### src/rtl/lfsr.sv
// Maximal-length Fibonacci LFSR (shift left) with an optional de Bruijn mode
// that splices the all-zero state into the cycle. Advances only when ce=1.
module lfsr #(
    parameter int             WID  = 16,
    parameter logic [WID-1:0] INIT = {{(WID-1){1'b0}}, 1'b1}
) (
    input  logic           clk,
    input  logic           rst,
    input  logic           ce,
    input  logic           cyc,
    output logic [WID-1:0] o
);

    if (WID < 3 || WID > 64) begin : g_bad_wid
        $error("lfsr: WID must be in the range 3..64");
    end

    // Builds a tap mask from 1-based tap positions; zero means "no tap".
    function automatic logic [63:0] tp(input int a, input int b, input int c = 0,
                                       input int d = 0, input int e = 0, input int f = 0);
        logic [63:0] m;
        m = '0;
        if (a != 0) m[a-1] = 1'b1;
        if (b != 0) m[b-1] = 1'b1;
        if (c != 0) m[c-1] = 1'b1;
        if (d != 0) m[d-1] = 1'b1;
        if (e != 0) m[e-1] = 1'b1;
        if (f != 0) m[f-1] = 1'b1;
        return m;
    endfunction

    function automatic logic [63:0] tap_mask(input int w);
        logic [63:0] m;
        m = '0;
        case (w)
            3:  m = tp(3, 2);
            4:  m = tp(4, 3);
            5:  m = tp(5, 3);
            6:  m = tp(6, 5);
            7:  m = tp(7, 6);
            8:  m = tp(8, 6, 5, 4);
            9:  m = tp(9, 5);
            10: m = tp(10, 7);
            11: m = tp(11, 9);
            12: m = tp(12, 6, 4, 1);
            13: m = tp(13, 4, 3, 1);
            14: m = tp(14, 5, 3, 1);
            15: m = tp(15, 14);
            16: m = tp(16, 15, 13, 4);
            17: m = tp(17, 14);
            18: m = tp(18, 11);
            19: m = tp(19, 6, 2, 1);
            20: m = tp(20, 17);
            21: m = tp(21, 19);
            22: m = tp(22, 21);
            23: m = tp(23, 18);
            24: m = tp(24, 23, 22, 17);
            25: m = tp(25, 22);
            26: m = tp(26, 6, 2, 1);
            27: m = tp(27, 5, 2, 1);
            28: m = tp(28, 25);
            29: m = tp(29, 27);
            30: m = tp(30, 6, 4, 1);
            31: m = tp(31, 28);
            32: m = tp(32, 22, 2, 1);
            33: m = tp(33, 20);
            34: m = tp(34, 27, 2, 1);
            35: m = tp(35, 33);
            36: m = tp(36, 25);
            37: m = tp(37, 5, 4, 3, 2, 1);
            38: m = tp(38, 6, 5, 1);
            39: m = tp(39, 35);
            40: m = tp(40, 38, 21, 19);
            41: m = tp(41, 38);
            42: m = tp(42, 41, 20, 19);
            43: m = tp(43, 42, 38, 37);
            44: m = tp(44, 43, 18, 17);
            45: m = tp(45, 44, 42, 41);
            46: m = tp(46, 45, 26, 25);
            47: m = tp(47, 42);
            48: m = tp(48, 47, 21, 20);
            49: m = tp(49, 40);
            50: m = tp(50, 49, 24, 23);
            51: m = tp(51, 50, 36, 35);
            52: m = tp(52, 49);
            53: m = tp(53, 52, 38, 37);
            54: m = tp(54, 53, 18, 17);
            55: m = tp(55, 31);
            56: m = tp(56, 55, 35, 34);
            57: m = tp(57, 50);
            58: m = tp(58, 39);
            59: m = tp(59, 58, 38, 37);
            60: m = tp(60, 59);
            61: m = tp(61, 60, 46, 45);
            62: m = tp(62, 61, 6, 5);
            63: m = tp(63, 62);
            64: m = tp(64, 63, 61, 60);
            default: m = '0;
        endcase
        return m;
    endfunction

    localparam logic [WID-1:0] TAP_BITS = WID'(tap_mask(WID));

    logic [WID-1:0] o_reg;
    logic [WID-1:0] o_next;
    logic [WID-1:0] tapped;
    logic           fb;

    for (genvar gi = 0; gi < WID; gi++) begin : g_tap
        assign tapped[gi] = o_reg[gi] & TAP_BITS[gi];
    end

    // De Bruijn mode flips the feedback when the low WID-1 bits are zero, which
    // routes 100..0 -> 0 and 0 -> 0..01; plain mode only rescues the zero state.
    always_comb begin
        fb = ^tapped;
        if (cyc) begin
            fb = fb ^ (o_reg[WID-2:0] == '0);
        end else if (o_reg == '0) begin
            fb = 1'b1;
        end
        o_next = {o_reg[WID-2:0], fb};
    end

    always_ff @(posedge clk) begin
        if (!rst) begin
            o_reg <= INIT;
        end else if (ce) begin
            o_reg <= o_next;
        end
    end

    assign o = o_reg;

endmodule

### config.mk
export PLATFORM = ihp-sg13g2
export DESIGN_NAME = lfsr
export DESIGN_NICKNAME = d
export VERILOG_FILES = /design/src/rtl/lfsr.sv
export SDC_FILE = /design/constraint.sdc
export NUM_CORES = 1
export LEC_CHECK = 0
export BUFFER_PORTS_ARGS = -buffer_cell sg13g2_buf_2
export CELL_PAD_IN_SITES_DETAIL_PLACEMENT = 1
export CELL_PAD_IN_SITES_GLOBAL_PLACEMENT = 1
export CORE_AREA = 24 24 87 90
export CTS_BUF_LIST = sg13g2_buf_16
export DETAILED_ROUTE_END_ITERATION = 6
export DIE_AREA = 0 0 111 114
export PLACE_DENSITY = 0.72
export RECOVER_POWER = 25
export SKIP_LAST_GASP = 1
export SYNTH_ARGS = -nofsm -noshare
export SYNTH_HDL_FRONTEND = slang
export SYNTH_SLANG_ARGS = --single-unit
### constraint.sdc
create_clock -name clk -period 1.1 [get_ports clk]
set_input_delay 0.22 -clock clk [delete_from_list [all_inputs] [get_ports clk]]
set_output_delay 0.22 -clock clk [all_outputs]
set_load 0.1 [all_outputs]
# --- Yosys cells after proc, flatten, opt, wreduce, memory -nomap -nowiden ---
# Cells that the tools add are included.
classes:
  mux: 2
  n_bitwise: 1
  n_reduce_logical: 3
op_table:
  columns: ["cell", "n"]
  rows:
  - ["$logic_not A16 Y1", 1]
  - ["$reduce_xor A16 Y1", 1]
  - ["$logic_not A15 Y1", 1]
  - ["$mux W1", 2]
  - ["$xor A1 B1 Y1", 1]
word_totals:
  register_bits: 16
  input_bits: 4
  output_inout_bits: 16

# --- Longest topological paths before layout ---
# Gate-level depths: netlist (run 1).
depth:
  word_depth: 3
  depth_mapped: 5

# --- Least setup slack after synthesis (run 1) ---
# Ideal clock, no wire load.
synth_path:
  kind: "register to register"
  start: "register o_reg[14], in the netlist o[14]"
  end: "register o_reg[0], in the netlist o[0]"
  setup_ps: 127
  arrival_time_ps: 927
  required_time_ps: 973
  path_slack_ps: 47
  stages_incl_launch_ff: 5
  path_buffers: 0
  period_less_slack_ps: 1053
  cell_sequence: "dfrbpq_1 xor2_1 xnor2_1 nand2_1 o21ai_1"
synth_via:
  elab_chain_len: 3
synth_rtl:
  columns: ["element", "line_no", "rtl"]
  rows:
  - ["from (decl)", "105", "logic [WID-1:0] o_reg;"]
  - ["from (signal assigned)", "130", "o_reg <= o_next;"]
  - ["$reduce_xor A16 Y1, or another cell as far along", "117", "fb = ^tapped;"]
  - ["$mux W1 or $xor A1 B1 Y1 (tied branches)", "120, 119", null]
  - ["$mux W1 *", "118", "if (cyc) begin"]
# Every way passes the cells marked *; elsewhere a longest branch is shown, timed or not.
# A chain may end at the register's enable or synchronous reset.

# --- Final worst setup path (run 1) ---
layout_path:
  start: "register o_reg[12], in the netlist o[12]"
  end: "output port o[12]"
layout_lines:
  columns: ["element", "line_no", "rtl"]
  rows:
  - ["to (decl)", "11", "output logic [WID-1:0] o"]
# No word-level cell between the ends.

==> impl_metrics.json, run 1 <==
{
  "outcome": "complete, no violations",
  "grt_pass1_wl_um": 3830,
  "crit_slowest_cell": "buf_2",
  "drt-total-wl_um": 2550,
  "wl_per_cell_um": 24.3,
  "fin_tns_setup_ns": 0,
  "cts_tree": "built",
  "end_kind": "primary output",
  "seqCellArea_um2": 784,
  "setup.worst_path.class": "flip-flop to primary output",
  "largest_register_ffs": 16,
  "diodes": 0,
  "numCtsBuffers": 5,
  "timing.rr.end": "o[0]$_SDFFE_PN1P_",
  "postRouteAntennaNets": 0,
  "p_leak_uw": 0.122,
  "htreeDepth": 2,
  "maxCapViolCount": 0,
  "crit_buf_inv": 1,
  "wl_metal2_um": 1430,
  "drt-initial-drc-count": 21,
  "cpLargestDelayFamily": "buffers and inverters",
  "grt_max_degree": 9,
  "synth_cells": 65,
  "vias_per_cell": 4.68,
  "rrSetupSlack_ns": 0.27,
  "reg2regPathDepth": 4,
  "antenna_found_initial": 0,
  "drv_slew": 0,
  "avgSynthCellArea_um2": 22.2,
  "drive_gt1_share_pct": 25.7,
  "fin_util_pct": 50.7,
  "dr_wl_metal4_um": 1,
  "ys_ff_latch": 16,
  "crit_arrival_ns": 0.63,
  "drc": 0,
  "first_global_vias": 531,
  "fin_skew_ns": 0.000836,
  "timing.rr.start": "o[14]$_SDFFE_PN0P_",
  "relSlewSlack_pct": 91.1,
  "io_buffer_count": 19,
  "vdd_ir_drop_max_mv": 15.7,
  "taps": 0,
  "insertion_delay_ns": 0.13,
  "clk_pin_slew_ns": 0.02,
  "vias": 491,
  "die_y_um": 114,
  "gr-total-overflow": 0,
  "cts_buffer_depth": 2,
  "grt_use_total_pct": 3.04,
  "synthesis.area_mm2": 0.00145,
  "postCtsSetupBuffers": 0,
  "die_area_mm2": 0.0127,
  "worstMarginPinSlew_ns": 0.223,
  "finalNetCount": 111,
  "holdBufCountCts": 0,
  "post-place-ws_ns": 0.254,
  "core-area_mm2": 0.00380,
  "start_util_pct": 38.0,
  "die_w_um": 111,
  "setup_viol": 0,
  "rows": 16,
  "synth.yosys.seq_area_share_pct": 54.2,
  "yosys_warnings": 1,
  "hold_end": "o[15]$_SDFFE_PN0P_",
  "layout_min_cycle_time_ns": 0.849,
  "syn_to_final_growth_pct": 33.2,
  "cp_cell_sequence": "buf_2",
  "metal3_length_um": 1120,
  "post-route-period-util_pct": 77.1,
  "min_path_type": "primary input to flip-flop",
  "crit_required_ns": 0.88,
  "ys.flop_type": "dfrbpq_1",
  "synth_cell_type_count": 17,
  "setup_ws_ns": 0.251,
  "dpl.hpwl_um": 2060,
  "gp_congestion": 0.491,
  "power_density_mw_per_mm2": 909,
  "multi_input_area_um2": 595,
  "cts.sinks": 16,
  "cts_resized": 0,
  "min_path_cells": 2,
  "dr.pass1.iters": 4,
  "worst-path-max-fanout": 5,
  "critPathMaxStageDelay_ns": 0.25,
  "setup.worst_path.start_class": "flip-flop",
  "hold_viol": 0,
  "cts-root-buf": "buf_16",
  "rsz0062_at_grt": "no",
  "hp-start": "rst",
  "drv_fanout": 0,
  "ios": 20,
  "fill_cells": 248,
  "fmax_ghz": 1.18
}
==> metrics by stage <==
stage / total power (µW) / cells / area, µm² / hold slack (ns)
3_5_place_dp: 900 / 100 / 1710 / 0.401
4_1_cts: 1760 / 105 / 1930 / 0.263
6_report: 1750 / 105 / 1930 / 0.263
3_3_place_gp: 899 / 100 / 1710 / 0.399
5_1_grt: 1800 / 105 / 1930 / 0.272
2_1_floorplan: 887 / 80 / 1550 / 0.307
==> synth_stat cells (2+ instances only) <==
library cell	number	share of area (%)
o21ai_1	2	1.3
mux2_1	14	18
nor4_2	3	4.5
buf_8	2	3.3
xnor2_1	2	2.0
and2_1	16	10
dfrbpq_1	16	54
==> layout make-up <==
class | count | area share (%)
Timing Repair Buffer | 23 | 10.4
Sequential cell | 16 | 40.7
Inverter | 1 | 0.282
Clock buffer | 5 | 11.8
Tie cell | 16 | 6.03
Multi-Input combinational cell | 44 | 30.9
==> cells by family (layout without fill, tap and decap cells) <==
| logic type | after synthesis | count (layout) | share of synthesized area [%] |
|---|---|---|---|
| AOI/OAI and AO/OA | 3 | 3 | 1.88 |
| xor gates and xnor gates | 3 | 3 | 3.01 |
| buffers and inverters | 4 | 29 | 4.14 |
| DFF | 16 | 16 | 54.2 |
| muxes | 15 | 15 | 18.9 |
| other | 1 | 16 | 0.502 |
| and+or+nand+nor | 23 | 23 | 17.3 |
==> cell usage in the layout, fill, tap and decap left out <==
master	synthesis	routed
a21oi_1	1	1
and2_1	16	16
and4_1	1	1
buf_1	1	5
buf_16	0	5
buf_2	0	18
dfrbpq_1	16	16
inv_1	1	1
mux2_1	14	14
mux2_2	1	1
nand2_1	1	1
nor2b_1	1	1
nor3_1	1	1
nor4_2	3	3
o21ai_1	2	2
tiehi	1	16
xnor2_1	2	2
xor2_1	1	1
==> power by group <==
part | switching, µW | internal, µW
clock | 197 | 660
combinational | 57.4 | 32.4
sequential | 6.37 | 798
total | 261 | 1490
==> how the worst max path moves through the flow <==
stage | cells after the start | to | from | slack (ns)
after global routing | 4 | o[0]$_SDFFE_PN1P_ | o[14]$_SDFFE_PN0P_ | 0.21
final | 1 | o[12] | o[12]$_SDFFE_PN0P_ | 0.25
after CTS | 1 | o[12] | o[12]$_SDFFE_PN0P_ | 0.23
after detailed placement | 4 | o[0]$_SDFFE_PN1P_ | o[14]$_SDFFE_PN0P_ | 0.25
after floorplan | 4 | o[0]$_SDFFE_PN1P_ | o[14]$_SDFFE_PN0P_ | 0.05
after global placement | 4 | o[0]$_SDFFE_PN1P_ | o[14]$_SDFFE_PN0P_ | 0.28
==> metal layers <==
layer	track usage, %	up-vias	part of all wire (%)
Metal1	-	298	-
Metal2	7.75	191	56
Metal3	4.80	2	44
Metal4	0	0	0.039
Metal5	0	-	0
No activity file was read; power rests on OpenSTA's default activity.
==> inputs of run 2 (changes only) <==
- clock period: 1.1 -> 0.8 ns (I/O delays scaled with it)
==> run 2 against run 1 <==
Net effect:
- first-iteration DRC count fell by 33%
- via count increased by 13%
- worst hold slack worse by 0.019 ns
- critical path depth rose by 3
- register-to-register slack got worse by 0.25 ns
- global-route usage rose by 0.25 points
- wire length up 7.6%
- clock power up 38%
- non-clock buffer count up 7
- critical endpoint is now o[0]$_SDFFE_PN1P_
- largest power group unchanged
==> impl_metrics.json, run 2 (synthesis results as in run 1) <==
{
  "outcome": "complete, no violations",
  "reg2regPathDepth": 4,
  "vdd_ir_drop_max_mv": 6.35,
  "metal3_length_um": 1030,
  "drive_gt1_share_pct": 41.1,
  "cts_buffer_depth": 2,
  "cpLargestDelayFamily": "simple AND/OR/NAND/NOR gates",
  "ios": 20,
  "rsz0062_at_grt": "yes",
  "dpl.hpwl_um": 2230,
  "io_buffer_count": 19,
  "postCtsSetupBuffers": 0,
  "relSlewSlack_pct": 91.0,
  "timing.rr.end": "o[0]$_SDFFE_PN1P_",
  "htreeDepth": 2,
  "layout_min_cycle_time_ns": 0.783,
  "insertion_delay_ns": 0.13,
  "dp_cells": 107,
  "worst-path-max-fanout": 4,
  "dpl_cell_area_mm2": 0.00183,
  "gp_congestion": 0.499,
  "dr_wl_metal4_um": 5,
  "power_density_mw_per_mm2": 1140,
  "drc": 0,
  "crit_slowest_cell": "dfrbpq_2",
  "grt_pass1_wl_um": 4230,
  "die_y_um": 114,
  "drv_fanout": 0,
  "antenna_found_initial": 0,
  "fin_skew_ns": 0.000886,
  "cts.sinks": 16,
  "wl_per_cell_um": 24.5,
  "fmax_ghz": 1.28,
  "drt-initial-drc-count": 14,
  "min_path_type": "primary input to flip-flop",
  "start_util_pct": 38.0,
  "setup.worst_path.class": "flip-flop to flip-flop",
  "largest_register_ffs": 16,
  "p_leak_uw": 0.115,
  "timing.hold.ws_ns": 0.244,
  "crit_required_ns": 0.81,
  "drv_slew": 0,
  "hold_end": "o[1]$_SDFFE_PN0P_",
  "min_path_cells": 2,
  "numCtsBuffers": 5,
  "cts-root-buf": "buf_16",
  "finalNetCount": 118,
  "final_area_mm2": 0.00212,
  "post-route-period-util_pct": 97.9,
  "wl_metal2_um": 1710,
  "die_w_um": 111,
  "critPathMaxStageDelay_ns": 0.19,
  "vias_per_cell": 4.96,
  "postRouteAntennaNets": 0,
  "vias": 555,
  "die_area_mm2": 0.0127,
  "setup_viol": 0,
  "core-area_mm2": 0.00380,
  "crit_buf_inv": 0,
  "timing.rr.start": "o[0]$_SDFFE_PN1P_",
  "hp-start": "rst",
  "diodes": 0,
  "taps": 0,
  "first_global_vias": 617,
  "hold_viol": 0,
  "most-common-layout-cells": "and2_1 (16), tiehi (16), dfrbpq_2 (15), mux2_1 (14), buf_2 (12)",
  "syn_to_final_growth_pct": 46.7,
  "cts_tree": "built",
  "end_kind": "flip-flop",
  "cp_cell_sequence": "nor4_2, and4_1, and2_1, o21ai_1",
  "grt_max_degree": 9,
  "rows": 16,
  "fin_util_pct": 55.8,
  "finalPower_uw": 2430,
  "crit_arrival_ns": 0.79,
  "maxCapViolCount": 0,
  "gr-total-overflow": 0,
  "worstMarginPinSlew_ns": 0.225,
  "dr.pass1.iters": 4,
  "setup.worst_path.start_class": "flip-flop",
  "clk_pin_slew_ns": 0.02,
  "grt_use_total_pct": 3.29,
  "rrSetupSlack_ns": 0.02,
  "fin_cells": 112,
  "drt-total-wl_um": 2750,
  "holdBufCountCts": 0
}
==> run 2: changes by cell type in the layout (fill, tap and decap cells not counted), moves of 3 or more <==
cell / delta
buf_2: -6
buf_1: +4
buf_4: +3
dfrbpq_1: -15
dfrbpq_2: +15
buf_8: +6
==> run 2: area by class of cell <==
| cell class | count | area [µm²] |
|---|---|---|
| fillers | 236 | 1680 |
| flip-flops and latches | 16 | 811 |
| multi-input cells | 44 | 602 |
| repair buffers | 30 | 359 |
| clock buffers | 5 | 227 |
| tie cells | 16 | 116 |
| inverters | 1 | 5.44 |
==> run 2: power by group <==
group | internal (µW) | switching (µW) | total [µW]
Clock | 907 | 270 | 1180
Combinational | 53.7 | 81.5 | 135
Sequential | 1100 | 9.18 | 1110
==> run 2: routing by layer <==
metal	GRT usage [%]	vias up	part of all wire [%]
Metal1	-	317	-
Metal2	9.06	236	62
Metal4	0	0	0.18
Metal5	0	-	0
Metal3	4.72	2	38
==> run 2: what timing repair did <==
action	CTS	global route
setup endpoints to repair	6	7
resized for setup	5	7
pin swaps	2	0
==> run 2: worst max-delay path by stage <==
| stage | from | endpoint | slack (ns) | depth (start not counted) |
|---|---|---|---|---|
| global placement | o[14]$_SDFFE_PN0P_ | o[0]$_SDFFE_PN1P_ | 0.009 | 4 |
| CTS | o[12]$_SDFFE_PN0P_ | o[12] | 0.003 | 2 |
| global route | o[0]$_SDFFE_PN1P_ | o[0]$_SDFFE_PN1P_ | -0.03 | 4 |
| detailed placement | o[14]$_SDFFE_PN0P_ | o[0]$_SDFFE_PN1P_ | 0.008 | 4 |
| floorplan | o[13]$_SDFFE_PN0P_ | o[0]$_SDFFE_PN1P_ | -0.09 | 4 |
| finish | o[0]$_SDFFE_PN1P_ | o[0]$_SDFFE_PN1P_ | 0.02 | 4 |
==> run 2: metrics by stage <==
step	setup slack, ns	setup TNS [ns]
6_report	0.0168	0
3_5_place_dp	0.00785	0
3_3_place_gp	0.00922	0
5_1_grt	-0.0267	-0.0376
2_1_floorplan	-0.0915	-0.0915
4_1_cts	0.00276	0
==> inputs of run 3 (changes only) <==
- CELL_PAD_IN_SITES_DETAIL_PLACEMENT: 1 -> not set
- CELL_PAD_IN_SITES_GLOBAL_PLACEMENT: 1 -> not set
- CORE_AREA: 24 24 87 90 -> not set
- CORE_ASPECT_RATIO: not set -> 0.9
- CORE_MARGIN: not set -> 24
- CORE_UTILIZATION: not set -> 31
- DIE_AREA: 0 0 111 114 -> not set
- PLACE_DENSITY: 0.72 -> 0.54
==> run 3 against run 2 <==
Net effect:
- non-clock buffer count rose by 1
- maximum frequency grew 0.20%
- sequential power about the same
- largest power group unchanged
- register-to-register slack about the same
- wire length decreased by 4.1%
- cell count is 0.89% higher
- die area up 7.0%
- setup slack better by 0.0016 ns
- core utilization fell by 7.6 points
- highest routed layer unchanged
==> impl_metrics.json, run 3 (synthesis results as in run 1) <==
{
  "outcome": "complete, no violations",
  "vias_per_cell": 4.95,
  "post-route-period-util_pct": 97.7,
  "hp-start": "rst",
  "postCtsSetupBuffers": 0,
  "crit_arrival_ns": 0.79,
  "end_kind": "flip-flop",
  "p_int_uw": 2070,
  "io_buffer_count": 19,
  "most-common-layout-cells": "and2_1 (16), dfrbpq_2 (16), tiehi (16), buf_2 (15), mux2_1 (14)",
  "min_path_type": "primary input to flip-flop",
  "critPathMaxStageDelay_ns": 0.19,
  "vdd_ir_drop_max_mv": 4.76,
  "start_util_pct": 33.4,
  "combPwrFrac_pct": 5.8,
  "sw_frac_of_total_pct": 15.3,
  "dpl.hpwl_um": 2130,
  "numCtsBuffers": 5,
  "drv_slew": 0,
  "die_y_um": 113,
  "dpl_cell_area_mm2": 0.00182,
  "htreeDepth": 2,
  "hold_viol": 0,
  "rrSetupSlack_ns": 0.02,
  "pwr-share-seq_pct": 45.4,
  "antenna_found_initial": 0,
  "worstMarginPinSlew_ns": 0.215,
  "fin_util_pct": 48.2,
  "die_area_mm2": 0.0135,
  "drc": 0,
  "metal3_length_um": 1200,
  "cts_tree": "built",
  "timing.rr.end": "o[0]$_SDFFE_PN1P_",
  "layout_min_cycle_time_ns": 0.782,
  "core-area_mm2": 0.00433,
  "switchingPower_uw": 375,
  "grt_use_total_pct": 3.05,
  "worst-path-max-fanout": 2,
  "cts-root-buf": "buf_16",
  "largest_register_ffs": 16,
  "final_area_mm2": 0.00208,
  "drt-initial-drc-count": 10,
  "drv_fanout": 0,
  "first_global_vias": 629,
  "maxCapViolCount": 0,
  "cp_cell_sequence": "nor4_2, and4_1, and2_1, o21ai_1",
  "insertion_delay_ns": 0.13,
  "finalNetCount": 119,
  "rsz0062_at_grt": "yes",
  "setup_viol": 0,
  "fmax_ghz": 1.28,
  "clkPwrFrac_pct": 48.8,
  "clk_pin_slew_ns": 0.02,
  "taps": 0,
  "grt_max_degree": 9,
  "gp_congestion": 0.492,
  "syn_to_final_growth_pct": 44.0,
  "crit_slowest_cell": "and4_1",
  "relSlewSlack_pct": 91.4,
  "crit_start": "o[13]$_SDFFE_PN0P_",
  "postRouteAntennaNets": 0,
  "reg2regPathDepth": 4,
  "timing.rr.start": "o[13]$_SDFFE_PN0P_",
  "dr.pass1.iters": 4,
  "gr-total-overflow": 0,
  "min_path_cells": 2,
  "ios": 20,
  "die_w_um": 120,
  "wl_metal2_um": 1390,
  "setup.worst_path.start_class": "flip-flop",
  "rows": 16,
  "diodes": 0,
  "fin_skew_ns": 0.00154,
  "dr_wl_metal4_um": 34,
  "wl_per_cell_um": 23.3,
  "cts.sinks": 16,
  "p_leak_uw": 0.154,
  "vias": 559,
  "hold_end": "o[10]$_SDFFE_PN0P_",
  "fill_cells": 267,
  "drive_gt1_share_pct": 43.4,
  "drt-total-wl_um": 2630,
  "crit_buf_inv": 0,
  "cts_buffer_depth": 2,
  "crit_required_ns": 0.81,
  "grt_pass1_wl_um": 4100,
  "cpLargestDelayFamily": "simple AND/OR/NAND/NOR gates",
  "power_density_mw_per_mm2": 1170,
  "holdBufCountCts": 0,
  "setup.worst_path.class": "flip-flop to flip-flop"
}
## run 3: layout make-up
type	count	area [µm²]	share of cell area, %
timing repair buffer	31	327	15.7
tie	16	116	5.57
sequential	16	813	39.0
inverter	1	5.44	0.261
clock buffer	5	227	10.9
multi-input combinational	44	595	28.6
## run 3: worst max path at each step
stage | cells past startpoint | slack, ns | to
after floorplan | 4 | -0.09 | o[0]$_SDFFE_PN1P_
after global placement | 4 | 0.02 | o[0]$_SDFFE_PN1P_
after detailed placement | 4 | 0.02 | o[0]$_SDFFE_PN1P_
after CTS | 2 | 0.007 | o[5]
after global routing | 4 | -0.01 | o[0]$_SDFFE_PN1P_
final | 4 | 0.02 | o[0]$_SDFFE_PN1P_
## run 3: per-stage QoR
step / total power [µW] / setup slack (ns) / instances / TNS (ns) / hold slack (ns)
2_1_floorplan: 1230 / -0.0915 / 80 / -0.0915 / 0.247
6_report: 2440 / 0.0183 / 113 / 0 / 0.229
5_1_grt: 2520 / -0.00992 / 113 / -0.00992 / 0.240
3_3_place_gp: 1260 / 0.0218 / 108 / 0 / 0.374
4_1_cts: 2470 / 0.00742 / 113 / 0 / 0.229
3_5_place_dp: 1260 / 0.0192 / 108 / 0 / 0.372
## run 3: power groups by stage
stage	Clock [µW]	Sequential [µW]	Combinational, µW
floorplan	0	1160	65.2
global placement	0	1120	139
detailed placement	0	1120	139
CTS	1210	1110	144
global route	1260	1110	154
finish	1190	1110	143
## run 3: layer usage
layer / vias to the layer above / global-route usage, % / share of wire, %
Metal5: - / 0 / 0
Metal2: 237 / 7.77 / 53
Metal3: 4 / 4.80 / 46
Metal1: 318 / - / -
Metal4: 0 / 0 / 1.3
## run 3: what timing repair did
action | 4_1_cts | 5_1_grt
pin swaps | 0 | 1
endpoints found under the setup margin | 6 | 2
resized for setup | 6 | 1
endpoints found under the hold margin | 0 | 0
## run 3: worst register-to-register path, stage by stage (launching register included)
cell and delay (ns):
dfrbpq_2 0.18, nor4_2 0.15, and4_1 0.19, and2_1 0.09, o21ai_1 0.05
